### src/rtl/dti_bincnt_arb.sv
// dti_bincnt_arb: round-robin arbiter that shares one binary counter between
// NUM_REQ requesters. It runs one load/count/acknowledge job per grant.
// Optional feature: define DTI_BINCNT_ARB_TIMEOUT_EN to add a RUN-state
// watchdog and the err output.
module dti_bincnt_arb #(
    parameter int NUM_REQ = 4,
    parameter int CNT_W   = 3,
    parameter int IDX_W   = $clog2(NUM_REQ)
) (
    input  logic                     clk,
    input  logic                     reset_n,
    input  logic [NUM_REQ-1:0]       req,
    input  logic [NUM_REQ*CNT_W-1:0] req_count_to,
    output logic [NUM_REQ-1:0]       gnt,
    output logic [NUM_REQ-1:0]       ack,
    output logic                     cnt_load,
    output logic [CNT_W-1:0]         cnt_count_to,
    output logic                     cnt_count_en,
    input  logic                     cnt_done,
    output logic                     busy
`ifdef DTI_BINCNT_ARB_TIMEOUT_EN
    ,
    output logic                     err
`endif
);

    typedef enum logic [1:0] {IDLE, LOAD, RUN, ACK} state_t;

    state_t             state;
    logic [IDX_W-1:0]   ptr;
    logic [IDX_W-1:0]   idx;
    logic [IDX_W-1:0]   sel;
    logic               found;
    logic [NUM_REQ-1:0] sel_oh;

`ifdef DTI_BINCNT_ARB_TIMEOUT_EN
    // Watchdog counts RUN cycles; it must hold values up to 2^CNT_W+3.
    localparam int WD_LIMIT = (1 << CNT_W) + 4;
    localparam int WD_W     = CNT_W + 2;
    logic [WD_W-1:0] wd;
    logic            wd_expired;
    assign wd_expired = (wd == WD_W'(WD_LIMIT - 1));
`endif

    // Round-robin pick: first set req bit searching upward from ptr+1, wrapping.
    always_comb begin
        sel   = '0;
        found = 1'b0;
        for (int i = 1; i <= NUM_REQ; i++) begin
            if (!found && req[(int'(ptr) + i) % NUM_REQ]) begin
                sel   = IDX_W'((int'(ptr) + i) % NUM_REQ);
                found = 1'b1;
            end
        end
    end

    assign sel_oh = {{(NUM_REQ-1){1'b0}}, 1'b1} << sel;

    // Job sequencer: all outputs are registered and change with the state.
    // The load pulse coincides with the first grant cycle so the counter is
    // already loaded in the first RUN cycle; a done seen before RUN is stale.
    always_ff @(posedge clk) begin
        if (!reset_n) begin
            state        <= IDLE;
            gnt          <= '0;
            ack          <= '0;
            cnt_load     <= 1'b0;
            cnt_count_en <= 1'b0;
            cnt_count_to <= '0;
            busy         <= 1'b0;
            idx          <= '0;
            ptr          <= IDX_W'(NUM_REQ - 1);
`ifdef DTI_BINCNT_ARB_TIMEOUT_EN
            wd           <= '0;
            err          <= 1'b0;
`endif
        end else begin
            case (state)
                IDLE: begin
                    if (found) begin
                        gnt          <= sel_oh;
                        idx          <= sel;
                        cnt_count_to <= req_count_to[int'(sel)*CNT_W +: CNT_W];
                        cnt_load     <= 1'b1;
                        busy         <= 1'b1;
                        state        <= LOAD;
                    end
                end
                LOAD: begin
                    cnt_load     <= 1'b0;
                    cnt_count_en <= 1'b1;
                    state        <= RUN;
`ifdef DTI_BINCNT_ARB_TIMEOUT_EN
                    wd           <= '0;
`endif
                end
                RUN: begin
`ifdef DTI_BINCNT_ARB_TIMEOUT_EN
                    if (cnt_done || wd_expired) begin
                        cnt_count_en <= 1'b0;
                        gnt          <= '0;
                        ack          <= gnt;
                        err          <= !cnt_done;
                        state        <= ACK;
                    end else begin
                        wd <= wd + 1'b1;
                    end
`else
                    if (cnt_done) begin
                        cnt_count_en <= 1'b0;
                        gnt          <= '0;
                        ack          <= gnt;
                        state        <= ACK;
                    end
`endif
                end
                ACK: begin
                    ack   <= '0;
                    ptr   <= idx;
                    busy  <= 1'b0;
                    state <= IDLE;
`ifdef DTI_BINCNT_ARB_TIMEOUT_EN
                    err   <= 1'b0;
`endif
                end
                default: state <= IDLE;
            endcase
        end
    end

endmodule
### config.mk
export PLATFORM = ihp-sg13g2
export DESIGN_NAME = dti_bincnt_arb
export DESIGN_NICKNAME = d
export VERILOG_FILES = /design/src/rtl/dti_bincnt_arb.sv
export SDC_FILE = /design/constraint.sdc
export NUM_CORES = 1
export LEC_CHECK = 0
export BUFFER_PORTS_ARGS = -buffer_cell sg13g2_buf_2
export CORE_MARGIN = 24
export CORE_UTILIZATION = 45
export DETAILED_ROUTE_END_ITERATION = 16
export GPL_TIMING_DRIVEN = 0
export HOLD_SLACK_MARGIN = 0.02
export PLACE_DENSITY_LB_ADDON = 0.08
export SLEW_MARGIN = 10
export SYNTH_ARGS = -nofsm -noshare
export SYNTH_HDL_FRONTEND = slang
export SYNTH_SLANG_ARGS = --single-unit
### constraint.sdc
create_clock -name clk -period 2.5 [get_ports clk]
set_clock_uncertainty 0.1 [all_clocks]
set_input_delay 0 -clock clk [delete_from_list [all_inputs] [get_ports clk]]
set_output_delay 0 -clock clk [all_outputs]
set_load 0.02 [all_outputs]
==> results of run 1 <==
[cell families (layout without fill, tap and decap cells)]
family | after synthesis | count (layout) | synth area share
buffers and inverters | 13 | 64 | 0.05655
AOI/OAI and AO/OA | 36 | 36 | 0.1695
DFF | 20 | 20 | 0.4557
and+or+nand+nor | 69 | 69 | 0.3080
other | 1 | 20 | 0.003376
xor gates and xnor gates | 1 | 1 | 0.006752
[cell type report]
class	count	area (µm²)
plain buffers	5	76.20
repair buffers	46	464.5
tie cells	20	145.2
flip-flops and latches	20	979.8
fillers	261	1644
multi-input cells	106	1041
inverters	8	45.36
clock buffers	5	45.36
[registers in the layout, indices dropped and copies added, names as in the netlist]
register and count:
ack 4, gnt 4, cnt_count_to 3, idx 2
ptr 2, state 2, busy 1, cnt_count_en 1
cnt_load 1
[through the flow]
step,utilization,instance area [µm²],std cells,total power [µW]
2_1_floorplan,-,2288,159,620.6
5_1_grt,0.6299,2798,210,843.3
3_3_place_gp,0.5805,2578,191,677.7
4_1_cts,0.6299,2798,210,806.7
6_report,0.6299,2798,210,800.3
3_5_place_dp,0.5903,2622,197,689.0
[routing by layer]
| layer | up-vias | wire [µm] |
|---|---|---|
| Metal5 | - | 0 |
| Metal4 | 0 | 163 |
| Metal3 | 28 | 1893 |
| Metal2 | 510 | 2682 |
| Metal1 | 628 | - |
[worst reg2reg max path, stage by stage (launching register included)]
cell and delay, ps:
dfrbpq_1 190, buf_8 80, buf_1 150, inv_2 100, nand4_1 280, nor4_2 230, o21ai_1 100, nand3b_1 60
dlygate4sd3_1 360
[layout by cell type, fill, tap and decap left out, types with 4 or more instances in the layout]
cell           instances
inv_1                  7
nor2_1                12
nand3b_1               4
dfrbpq_1              20
and2_1                 4
tiehi                 20
nand2_1               13
and3_1                 4
dlygate4sd3_1          8
a21oi_1               12
buf_2                 37
nand2b_1               5
buf_1                  8
o21ai_1               13
a22oi_1                5
nand3_1               13
[power by group]
part / switching (µW) / internal (µW) / total [µW]
Clock: 64.9 / 39.8 / 105
Sequential: 16.7 / 480 / 496
Combinational: 111 / 87.9 / 199
[how the worst max path moves through the flow]
stage / start / endpoint / depth (start not counted)
2_1_floorplan: ptr[0] / cnt_count_to[0] / 6
4_1_cts: state[1] / cnt_count_to[2] / 8
3_3_place_gp: state[1] / cnt_count_to[1] / 6
3_5_place_dp: state[1] / cnt_count_to[2] / 7
6_report: state[1] / cnt_count_to[2] / 8
5_1_grt: state[1] / cnt_count_to[2] / 8
[repair_timing]
item                                   4_1_cts  5_1_grt
hold buffers                                 8        0
setup buffers                                0        0
endpoints found under the hold margin        6        0
==> metrics.yaml, run 1 <==
placed_design:
  port_buffers: 32
  gp_congestion: 0.4940
  pre_cts_ws_ps: 1118
  dp.final_hpwl_mm: 3.944
worst_hold_path:
  worstHoldStart: "req[2]"
  holdPathStages: 5
  hold_end: "idx[1]"
  hold_path_class: "in -> reg"
global_route:
  use_metal4: 0
  antenna_found_initial: 0
  grtUsageTotal: 0.04899
  first_global_vias: 1182
  grt_remaining_overflow: 0
  gr-usage-metal3: 0.07226
  grt_max_degree: 9
  grt_use_metal2: 0.1306
  busiest_layer: "Metal2"
  grt_pass1_wl_mm: 7.416
cells_and_area:
  layout.nets: 231
  area_growth_pct: 30.13
  drive_gt1_frac: 0.2286
  diodes: 0
setup_path:
  crit_slowest_cell: "dlygate4sd3_1"
  reg2reg_from: "state[1]"
  r2r-end: "cnt_count_to[2]"
  r2r_setup_slack_ps: 720
  critical_path_buf_inv_count: 4
  endpoint_kind: "register"
  startpoint_type: "register"
  crit_type: "reg -> reg"
  critPathRequiredTime_ps: 2480
  path_delay_family: "buffers and inverters"
  path_max_fanout: 8
  crit_path_cell_trace: "buf_8, buf_1, inv_2, nand4_1, nor4_2, o21ai_1, nand3b_1, dlygate4sd3_1"
  ff2ff_path_depth: 8
  max_stage_delay_ps: 360
  cp.arrival_ps: 1750
floorplanning:
  die_y_um: 117.1
  die_width_um: 117.1
  rows: 17
  start_util: 0.4841
  n_tap_cell: 0
  design.die.area_mm2: 0.01372
  core-area_mm2: 0.004442
  io_pins: 33
synth:
  yosysMostFrequentCell: "dfrbpq_1"
  yosys.area.top_type_share: 0.4557
  yosys.area.top_type: "dfrbpq_1"
  synth_common_cells: "20 x dfrbpq_1, 13 x nand2_1, 13 x nand3_1, 13 x o21ai_1"
  syn_area_per_cell_um2: 15.36
  ys_types: 29
  synth-seq-area-share: 0.4557
  synth.area.top_cells: "dfrbpq_1 46%, nand3_1 5.5%, o21ai_1 5.5%"
  ys_seq_elements: 20
  netlist_area_mm2: 0.002150
  syn_inst: 140
  ys_warn_count: 1
  synthFlopType: "dfrbpq_1"
drt:
  drcViolationCount: 0
  drt_pass1_iterations: 4
  routed_wl_mm: 4.739
  drt-initial-drc-count: 71
  num_vias: 1166
  drt-vias-per-instance: 5.552
  ant_nets: 0
  avgRoutedWirePerCell_um: 22.57
cts:
  cts_htree_levels: 2
  clk_pin_slew_worst_paths_ps: 60
  clockBufferDepth: 2
  root_buffer: "buf_2"
  cts_buffers: 5
  clk_latency_ps: 190
  cts_num_sinks: 20
  cts_resized: 0
  cts_tree: "done"
sta:
  finalSetupViolCount: 0
  fin_crit_ps: 1778
  drv_fanout: 0
  fin_ws_ps: 722.4
  fin_tns_setup_ps: 0
  timing.final.crit_share: 0.7110
  timing.hold.ws_ps: 101.9
  rsz0062_at_grt: "false"
  finalHoldViolations: 0
  worstMarginPinSlew_ps: 299.1
  slew_viol_final: 0
  relSlewSlack: 0.8807
  timing.fmax_mhz: 562.6
power_and_ir_drop:
  p_leak_uw: 0.1124
  p_per_area_mw_per_mm2: 286.0
  ir_worst_vdd_mv: 7.364
status:
  status: "complete, no violations"
job:
  drv_cap: 0
(Power assumes the default switching activity.)
==> run 2, diff against run 1 <==
==> constraint.sdc (replaced) <==
create_clock -name clk -period 1.61 [get_ports clk]
set_clock_uncertainty 0.1 [all_clocks]
set_input_delay 0 -clock clk [delete_from_list [all_inputs] [get_ports clk]]
set_output_delay 0 -clock clk [all_outputs]
set_load 0.02 [all_outputs]
==> run 2 against run 1 <==
Maximum frequency rose by 25%. Count of clock-buffer cells in the layout unchanged. Die area stayed put. Worst hold slack lost 74 ps. Global-route usage is 0.13 points higher. Cell area increased by 1.2%. Critical path type unchanged. Critical endpoint unchanged. Largest cell class unchanged.
==> metrics.yaml, run 2 (same netlist as run 1, synthesis figures left out) <==
sta:
  rsz0062_at_grt: "false"
  slew_viol_final: 0  # unchanged
  fin_crit_ps: 1418  # -359.6 ps
  timing.final.crit_share: 0.8807  # +0.1697
  timing.fmax_mhz: 705.2  # +25%
  worstMarginPinSlew_ps: 295.5  # -3.613 ps
  finalSetupViolCount: 0  # unchanged
  relSlewSlack: 0.8821  # +0.001441
  drv_fanout: 0  # unchanged
  timing.hold.ws_ps: 27.89  # -74.06 ps
  fin_tns_setup_ps: 0  # unchanged
  finalHoldViolations: 0  # unchanged
worst_hold_path:
  hold_end: "cnt_count_to[0]"
  worstHoldStart: "req_count_to[6]"
  hold_path_class: "in -> reg"
  holdPathStages: 4  # -1
drt:
  drt_pass1_iterations: 4  # unchanged
  routed_wl_mm: 4.870  # +2.8%
  drt-initial-drc-count: 94  # +32%
  wl_metal2_mm: 2.823  # +5.3%
  metal4_length_um: 94  # -42%
  drt-vias-per-instance: 5.575  # +0.42%
  num_vias: 1182  # +1.4%
  avgRoutedWirePerCell_um: 22.97  # +1.8%
  routed.top_layer: "Metal4"
  ant_nets: 0  # unchanged
  drcViolationCount: 0  # unchanged
  dr_wl_metal3_mm: 1.951  # +3.1%
cts:
  clk_latency_ps: 190  # about the same
  cts_setup_buffers: 0  # unchanged
  hold_buffers: 10  # +2
  cts_htree_levels: 2  # unchanged
  cts_tree: "done"
  root_buffer: "buf_2"
  cts_num_sinks: 20  # unchanged
  cts_buffers: 5  # unchanged
  clockBufferDepth: 2  # unchanged
  cts_resized: 0  # unchanged
  clk_pin_slew_worst_paths_ps: 50  # about the same
cells_and_area:
  diodes: 0  # unchanged
  final_cell_mix: "37 x buf_2, 20 x dfrbpq_1, 20 x tiehi"
  nFillCells: 260  # -0.38%
  drive_gt1_frac: 0.2264  # -0.002156
  reg_top3: "ack x4, gnt x4, cnt_count_to x3"
  layout.nets: 233  # +0.87%
  final_common_cell: "buf_2"
  area_growth_pct: 31.65
  multi_input_area_mm2: 0.001041  # unchanged
  ff_latch_area_um2: 979.8  # unchanged
floorplanning:
  start_util: 0.4841  # unchanged
  core-area_mm2: 0.004442  # unchanged
  rows: 17  # unchanged
  n_tap_cell: 0  # unchanged
  io_pins: 33  # unchanged
  design.die.area_mm2: 0.01372  # unchanged
  die_y_um: 117.1  # unchanged
  die_width_um: 117.1  # unchanged
setup_path:
  critPathRequiredTime_ps: 1580  # -900 ps
  reg2reg_from: "state[1]"
  path_max_fanout: 8  # unchanged
  crit_type: "reg -> reg"
  r2r-end: "cnt_count_to[2]"
  endpoint_kind: "register"
  ff2ff_path_depth: 7  # -1
  max_stage_delay_ps: 280  # -80 ps
  crit_slowest_cell: "nand4_1"
  r2r_setup_slack_ps: 190  # -530 ps
  startpoint_type: "register"
  cp.arrival_ps: 1390  # -360 ps
  crit_path_cell_trace: "buf_8, buf_1, inv_2, nand4_1, nor4_2, o21ai_1, nand3b_1"
status:
  status: "complete, no violations"
power_and_ir_drop:
  p_leak_uw: 0.1112  # -1.1%
  p_per_area_mw_per_mm2: 437.1  # +53%
  ir_worst_vdd_mv: 11.41  # +55%
job:
  drv_cap: 0  # unchanged
placed_design:
  dp.final_hpwl_mm: 3.944  # unchanged
  port_buffers: 32  # unchanged
  gp_congestion: 0.4940  # unchanged
global_route:
  first_global_vias: 1197  # +1.3%
  grtUsageTotal: 0.05031  # +0.001326
  antenna_found_initial: 0  # unchanged
  grt_pass1_wl_mm: 7.603  # +2.5%
  grt_remaining_overflow: 0  # unchanged
  grt_max_degree: 9  # unchanged
==> run 2: cell count changes in the layout (fill, tap and decap cells not counted), sizes merged <==
cell / change
dlygate4sd3: +2
==> run 2: stage by stage <==
stage / cell area (µm²) / std cells / utilization / worst slack, ps / total power (µW)
6_report: 2830 / 212 / 0.6373 / 192.0 / 1237
5_1_grt: 2830 / 212 / 0.6373 / 23.01 / 1301
4_1_cts: 2830 / 212 / 0.6373 / 205.3 / 1244
3_5_place_dp: 2622 / 197 / 0.5903 / 228.0 / 1070
3_3_place_gp: 2578 / 191 / 0.5805 / 447.3 / 1052
2_1_floorplan: 2288 / 159 / - / 612.9 / 963.7
==> run 2: worst max path at each step <==
stage,from,endpoint,slack (ps),cells past startpoint
after global routing,state[1],cnt_count_to[2],20,7
after floorplan,ptr[0],cnt_count_to[0],610,6
after global placement,state[1],cnt_count_to[1],450,6
final,state[1],cnt_count_to[2],190,7
after detailed placement,state[1],cnt_count_to[2],230,7
after CTS,state[1],cnt_count_to[2],210,7
==> run 2: layout make-up <==
cell class / count / share of cell area
Inverter: 8 / 0.01603
Multi-Input combinational cell: 106 / 0.3680
Buffer: 5 / 0.02692
Tie cell: 20 / 0.05128
Timing Repair Buffer: 48 / 0.1756
Sequential cell: 20 / 0.3462
Clock buffer: 5 / 0.01603
==> run 2: critical path: cells and delay by family (launching register included) <==
family                 cells  cell delay (ps)
DFF                        1              190
AOI/OAI and AO/OA          1              100
buffers and inverters      3              340
and+or+nand+nor            3              570
==> run 2: power by group <==
part | switching [µW] | total (µW) | internal [µW]
clock | 101 | 163 | 61.7
sequential | 26.5 | 771 | 745
combinational | 175 | 303 | 128
==> run 2: metal layers <==
| metal | vias to the layer above | global-route usage |
|---|---|---|
| Metal2 | 528 | 0.1350 |
| Metal4 | 0 | 0 |
| Metal1 | 634 | - |
| Metal3 | 20 | 0.07356 |
| Metal5 | - | 0 |
==> run 3, diff against run 2 <==
--- a/config.mk
+++ b/config.mk
@@ -12,6 +12,7 @@
 export GPL_TIMING_DRIVEN = 0
 export HOLD_SLACK_MARGIN = 0.02
 export PLACE_DENSITY_LB_ADDON = 0.08
+export RECOVER_POWER = 25
 export SLEW_MARGIN = 10
 export SYNTH_ARGS = -nofsm -noshare
 export SYNTH_HDL_FRONTEND = slang
==> constraint.sdc (replaced) <==
create_clock -name clk -period 1.77 [get_ports clk]
set_clock_uncertainty 0.1 [all_clocks]
set_input_delay 0 -clock clk [delete_from_list [all_inputs] [get_ports clk]]
set_output_delay 0 -clock clk [all_outputs]
set_load 0.02 [all_outputs]
==> run 3 against run 2 <==
Sequential power down 9.1%. Cell count up 1.4%. Non-clock buffer count up 3. Die area unchanged. Setup slack worse by 17 ps. Largest power group unchanged.
==> metrics.yaml, run 3 (same netlist as run 1, synthesis figures left out) <==
status:
  status: "complete, no violations"
setup_path:
  crit_path_cell_trace: "nand2b_1, nand3_1, buf_8, buf_2, nand3_1, a221oi_1, dlygate4sd3_1, nand3b_1"
  startpoint_type: "register"
  crit_type: "reg -> reg"
  endpoint_kind: "register"
  critPathRequiredTime_ps: 1740  # +160 ps
  path_max_fanout: 8  # unchanged
  worst_path_most_repeated_cell: "nand3_1"
  ff2ff_path_depth: 8  # +1
  crit_slowest_cell: "dlygate4sd3_1"
  cp.arrival_ps: 1570  # +180 ps
  max_stage_delay_ps: 400  # +120 ps
power_and_ir_drop:
  p_int_uw: 852.9  # -8.7%
  pwr-share-comb: 0.247  # +0.002
  p_sw_uw: 275.0  # -9.1%
  p_seq_frac: 0.621  # -0.002
  p_leak_uw: 0.1095  # -1.5%
  ir_worst_vdd_mv: 11.95  # +4.7%
  swShare: 0.2438  # -0.0006980
  p_per_area_mw_per_mm2: 394.7  # -9.7%
  p_clk_frac: 0.131  # about the same
sta:
  relSlewSlack: 0.8989  # +0.01676
  worstMarginPinSlew_ps: 253.5  # -42.02 ps
  finalHoldViolations: 0  # unchanged
  fin_tns_setup_ps: 0  # unchanged
  timing.final.crit_share: 0.9012  # +0.02048
  drv_fanout: 0  # unchanged
  rsz0062_at_grt: "false"
  finalSetupViolCount: 0  # unchanged
  slew_viol_final: 0  # unchanged
  timing.fmax_mhz: 626.9  # -11%
  fin_crit_ps: 1595  # +177.2 ps
drt:
  dr_wl_metal3_mm: 1.914  # -1.9%
  ant_nets: 0  # unchanged
  drt-initial-drc-count: 87  # -7.4%
  drcViolationCount: 0  # unchanged
  metal4_length_um: 96  # +2.1%
  avgRoutedWirePerCell_um: 22.35  # -2.7%
  drt-vias-per-instance: 5.498  # -1.4%
  num_vias: 1182  # unchanged
  routed_wl_mm: 4.805  # -1.3%
  wl_metal2_mm: 2.794  # -1.0%
  drt_pass1_iterations: 4  # unchanged
worst_hold_path:
  hold_path_class: "in -> reg"
  holdPathStages: 4  # unchanged
cells_and_area:
  area_growth_pct: 32.91
  final_common_cell: "buf_2"
  final_cell_mix: "31 x buf_2, 20 x dfrbpq_1, 20 x tiehi"
  final_cells: 215  # +1.4%
  layout.nets: 236  # +1.3%
  nFillCells: 262  # +0.77%
  diodes: 0  # unchanged
  reg_top3: "ack x4, gnt x4, cnt_count_to x3"
  drive_gt1_frac: 0.2000  # -0.02642
floorplanning:
  io_pins: 33  # unchanged
  start_util: 0.4841  # unchanged
  die_y_um: 117.1  # unchanged
  core-area_mm2: 0.004442  # unchanged
  rows: 17  # unchanged
  design.die.area_mm2: 0.01372  # unchanged
  die_width_um: 117.1  # unchanged
  n_tap_cell: 0  # unchanged
global_route:
  grtUsageTotal: 0.04943  # -0.0008840
  antenna_found_initial: 0  # unchanged
  first_global_vias: 1174  # -1.9%
  grt_max_degree: 9  # unchanged
  grt_pass1_wl_mm: 7.452  # -2.0%
  grt_remaining_overflow: 0  # unchanged
placed_design:
  dp_cells: 197  # unchanged
  port_buffers: 32  # unchanged
  gp_congestion: 0.4940  # unchanged
  dp.final_hpwl_mm: 3.944  # unchanged
cts:
  cts_num_sinks: 20  # unchanged
  cts_tree: "done"
  clk_pin_slew_worst_paths_ps: 60  # about the same
  cts_buffers: 5  # unchanged
  clk_latency_ps: 190  # about the same
  root_buffer: "buf_2"
  cts_htree_levels: 2  # unchanged
  clockBufferDepth: 2  # unchanged
job:
  drv_cap: 0  # unchanged
## run 3: cell count changes in the layout (fill, tap and decap cells not counted), sizes merged
| cell | change |
|---|---|
| buf | +2 |
| dlygate4sd3 | +1 |
## run 3: critical path: cells and delay by family, from the launching register on
| kind | cells | cell delay, ps |
|---|---|---|
| buffers and inverters | 3 | 610 |
| and+or+nand+nor | 4 | 420 |
| DFF | 1 | 210 |
| AOI/OAI and AO/OA | 1 | 130 |
## run 3: power by group through the flow
stage	sequential, µW	clock (µW)	combinational (µW)
final	701	148	279
after global routing	703	174	311
after CTS	701	155	276
after detailed placement	711	0	262
after global placement	709	0	248
after floorplan	726	0	150
## run 3: layout make-up
type / count / area (µm²) / area share
Clock buffer: 5 / 45.36 / 0.01587
Buffer: 5 / 76.20 / 0.02667
Timing Repair Buffer: 51 / 524.4 / 0.1835
Inverter: 8 / 45.36 / 0.01587
Sequential cell: 20 / 979.8 / 0.3429
Tie cell: 20 / 145.2 / 0.05079
Multi-Input combinational cell: 106 / 1041 / 0.3644
## run 3: metal layers
metal | global-route usage | part of all wire
Metal5 | 0 | 0
Metal4 | 0 | 0.020
Metal3 | 0.07200 | 0.40
Metal2 | 0.1330 | 0.58
## run 3: timing repair
action                                 in CTS  in global routing
setup buffers                               0                  2
gates resized for setup                     0                  2
setup endpoints to repair                   0                  2
hold buffers                               10                  1
endpoints found under the hold margin       6                  1
## run 3: metrics by stage
| step | cell area (µm²) | utilization | hold WS, ps | power, µW | setup WS [ps] |
|---|---|---|---|---|---|
| floorplan | 2288 | - | 82.89 | 876.6 | 772.9 |
| finish | 2858 | 0.6434 | 28.00 | 1128 | 174.8 |
| global placement | 2578 | 0.5805 | 161.7 | 957.1 | 607.3 |
| detailed placement | 2622 | 0.5903 | 109.3 | 973.2 | 388.0 |
| CTS | 2830 | 0.6373 | 20.60 | 1132 | 129.0 |
| global route | 2858 | 0.6434 | 27.43 | 1187 | 49.12 |
## run 3: path summary, 6_finish.rpt
check / from / end / slack, ps
worst min register to register: gnt[3] / gnt[3] / 210
worst min-delay path: req_count_to[6] / cnt_count_to[0] / 30
worst max register to register: ptr[0] / cnt_count_to[2] / 170
worst max-delay path: ptr[0] / cnt_count_to[2] / 170
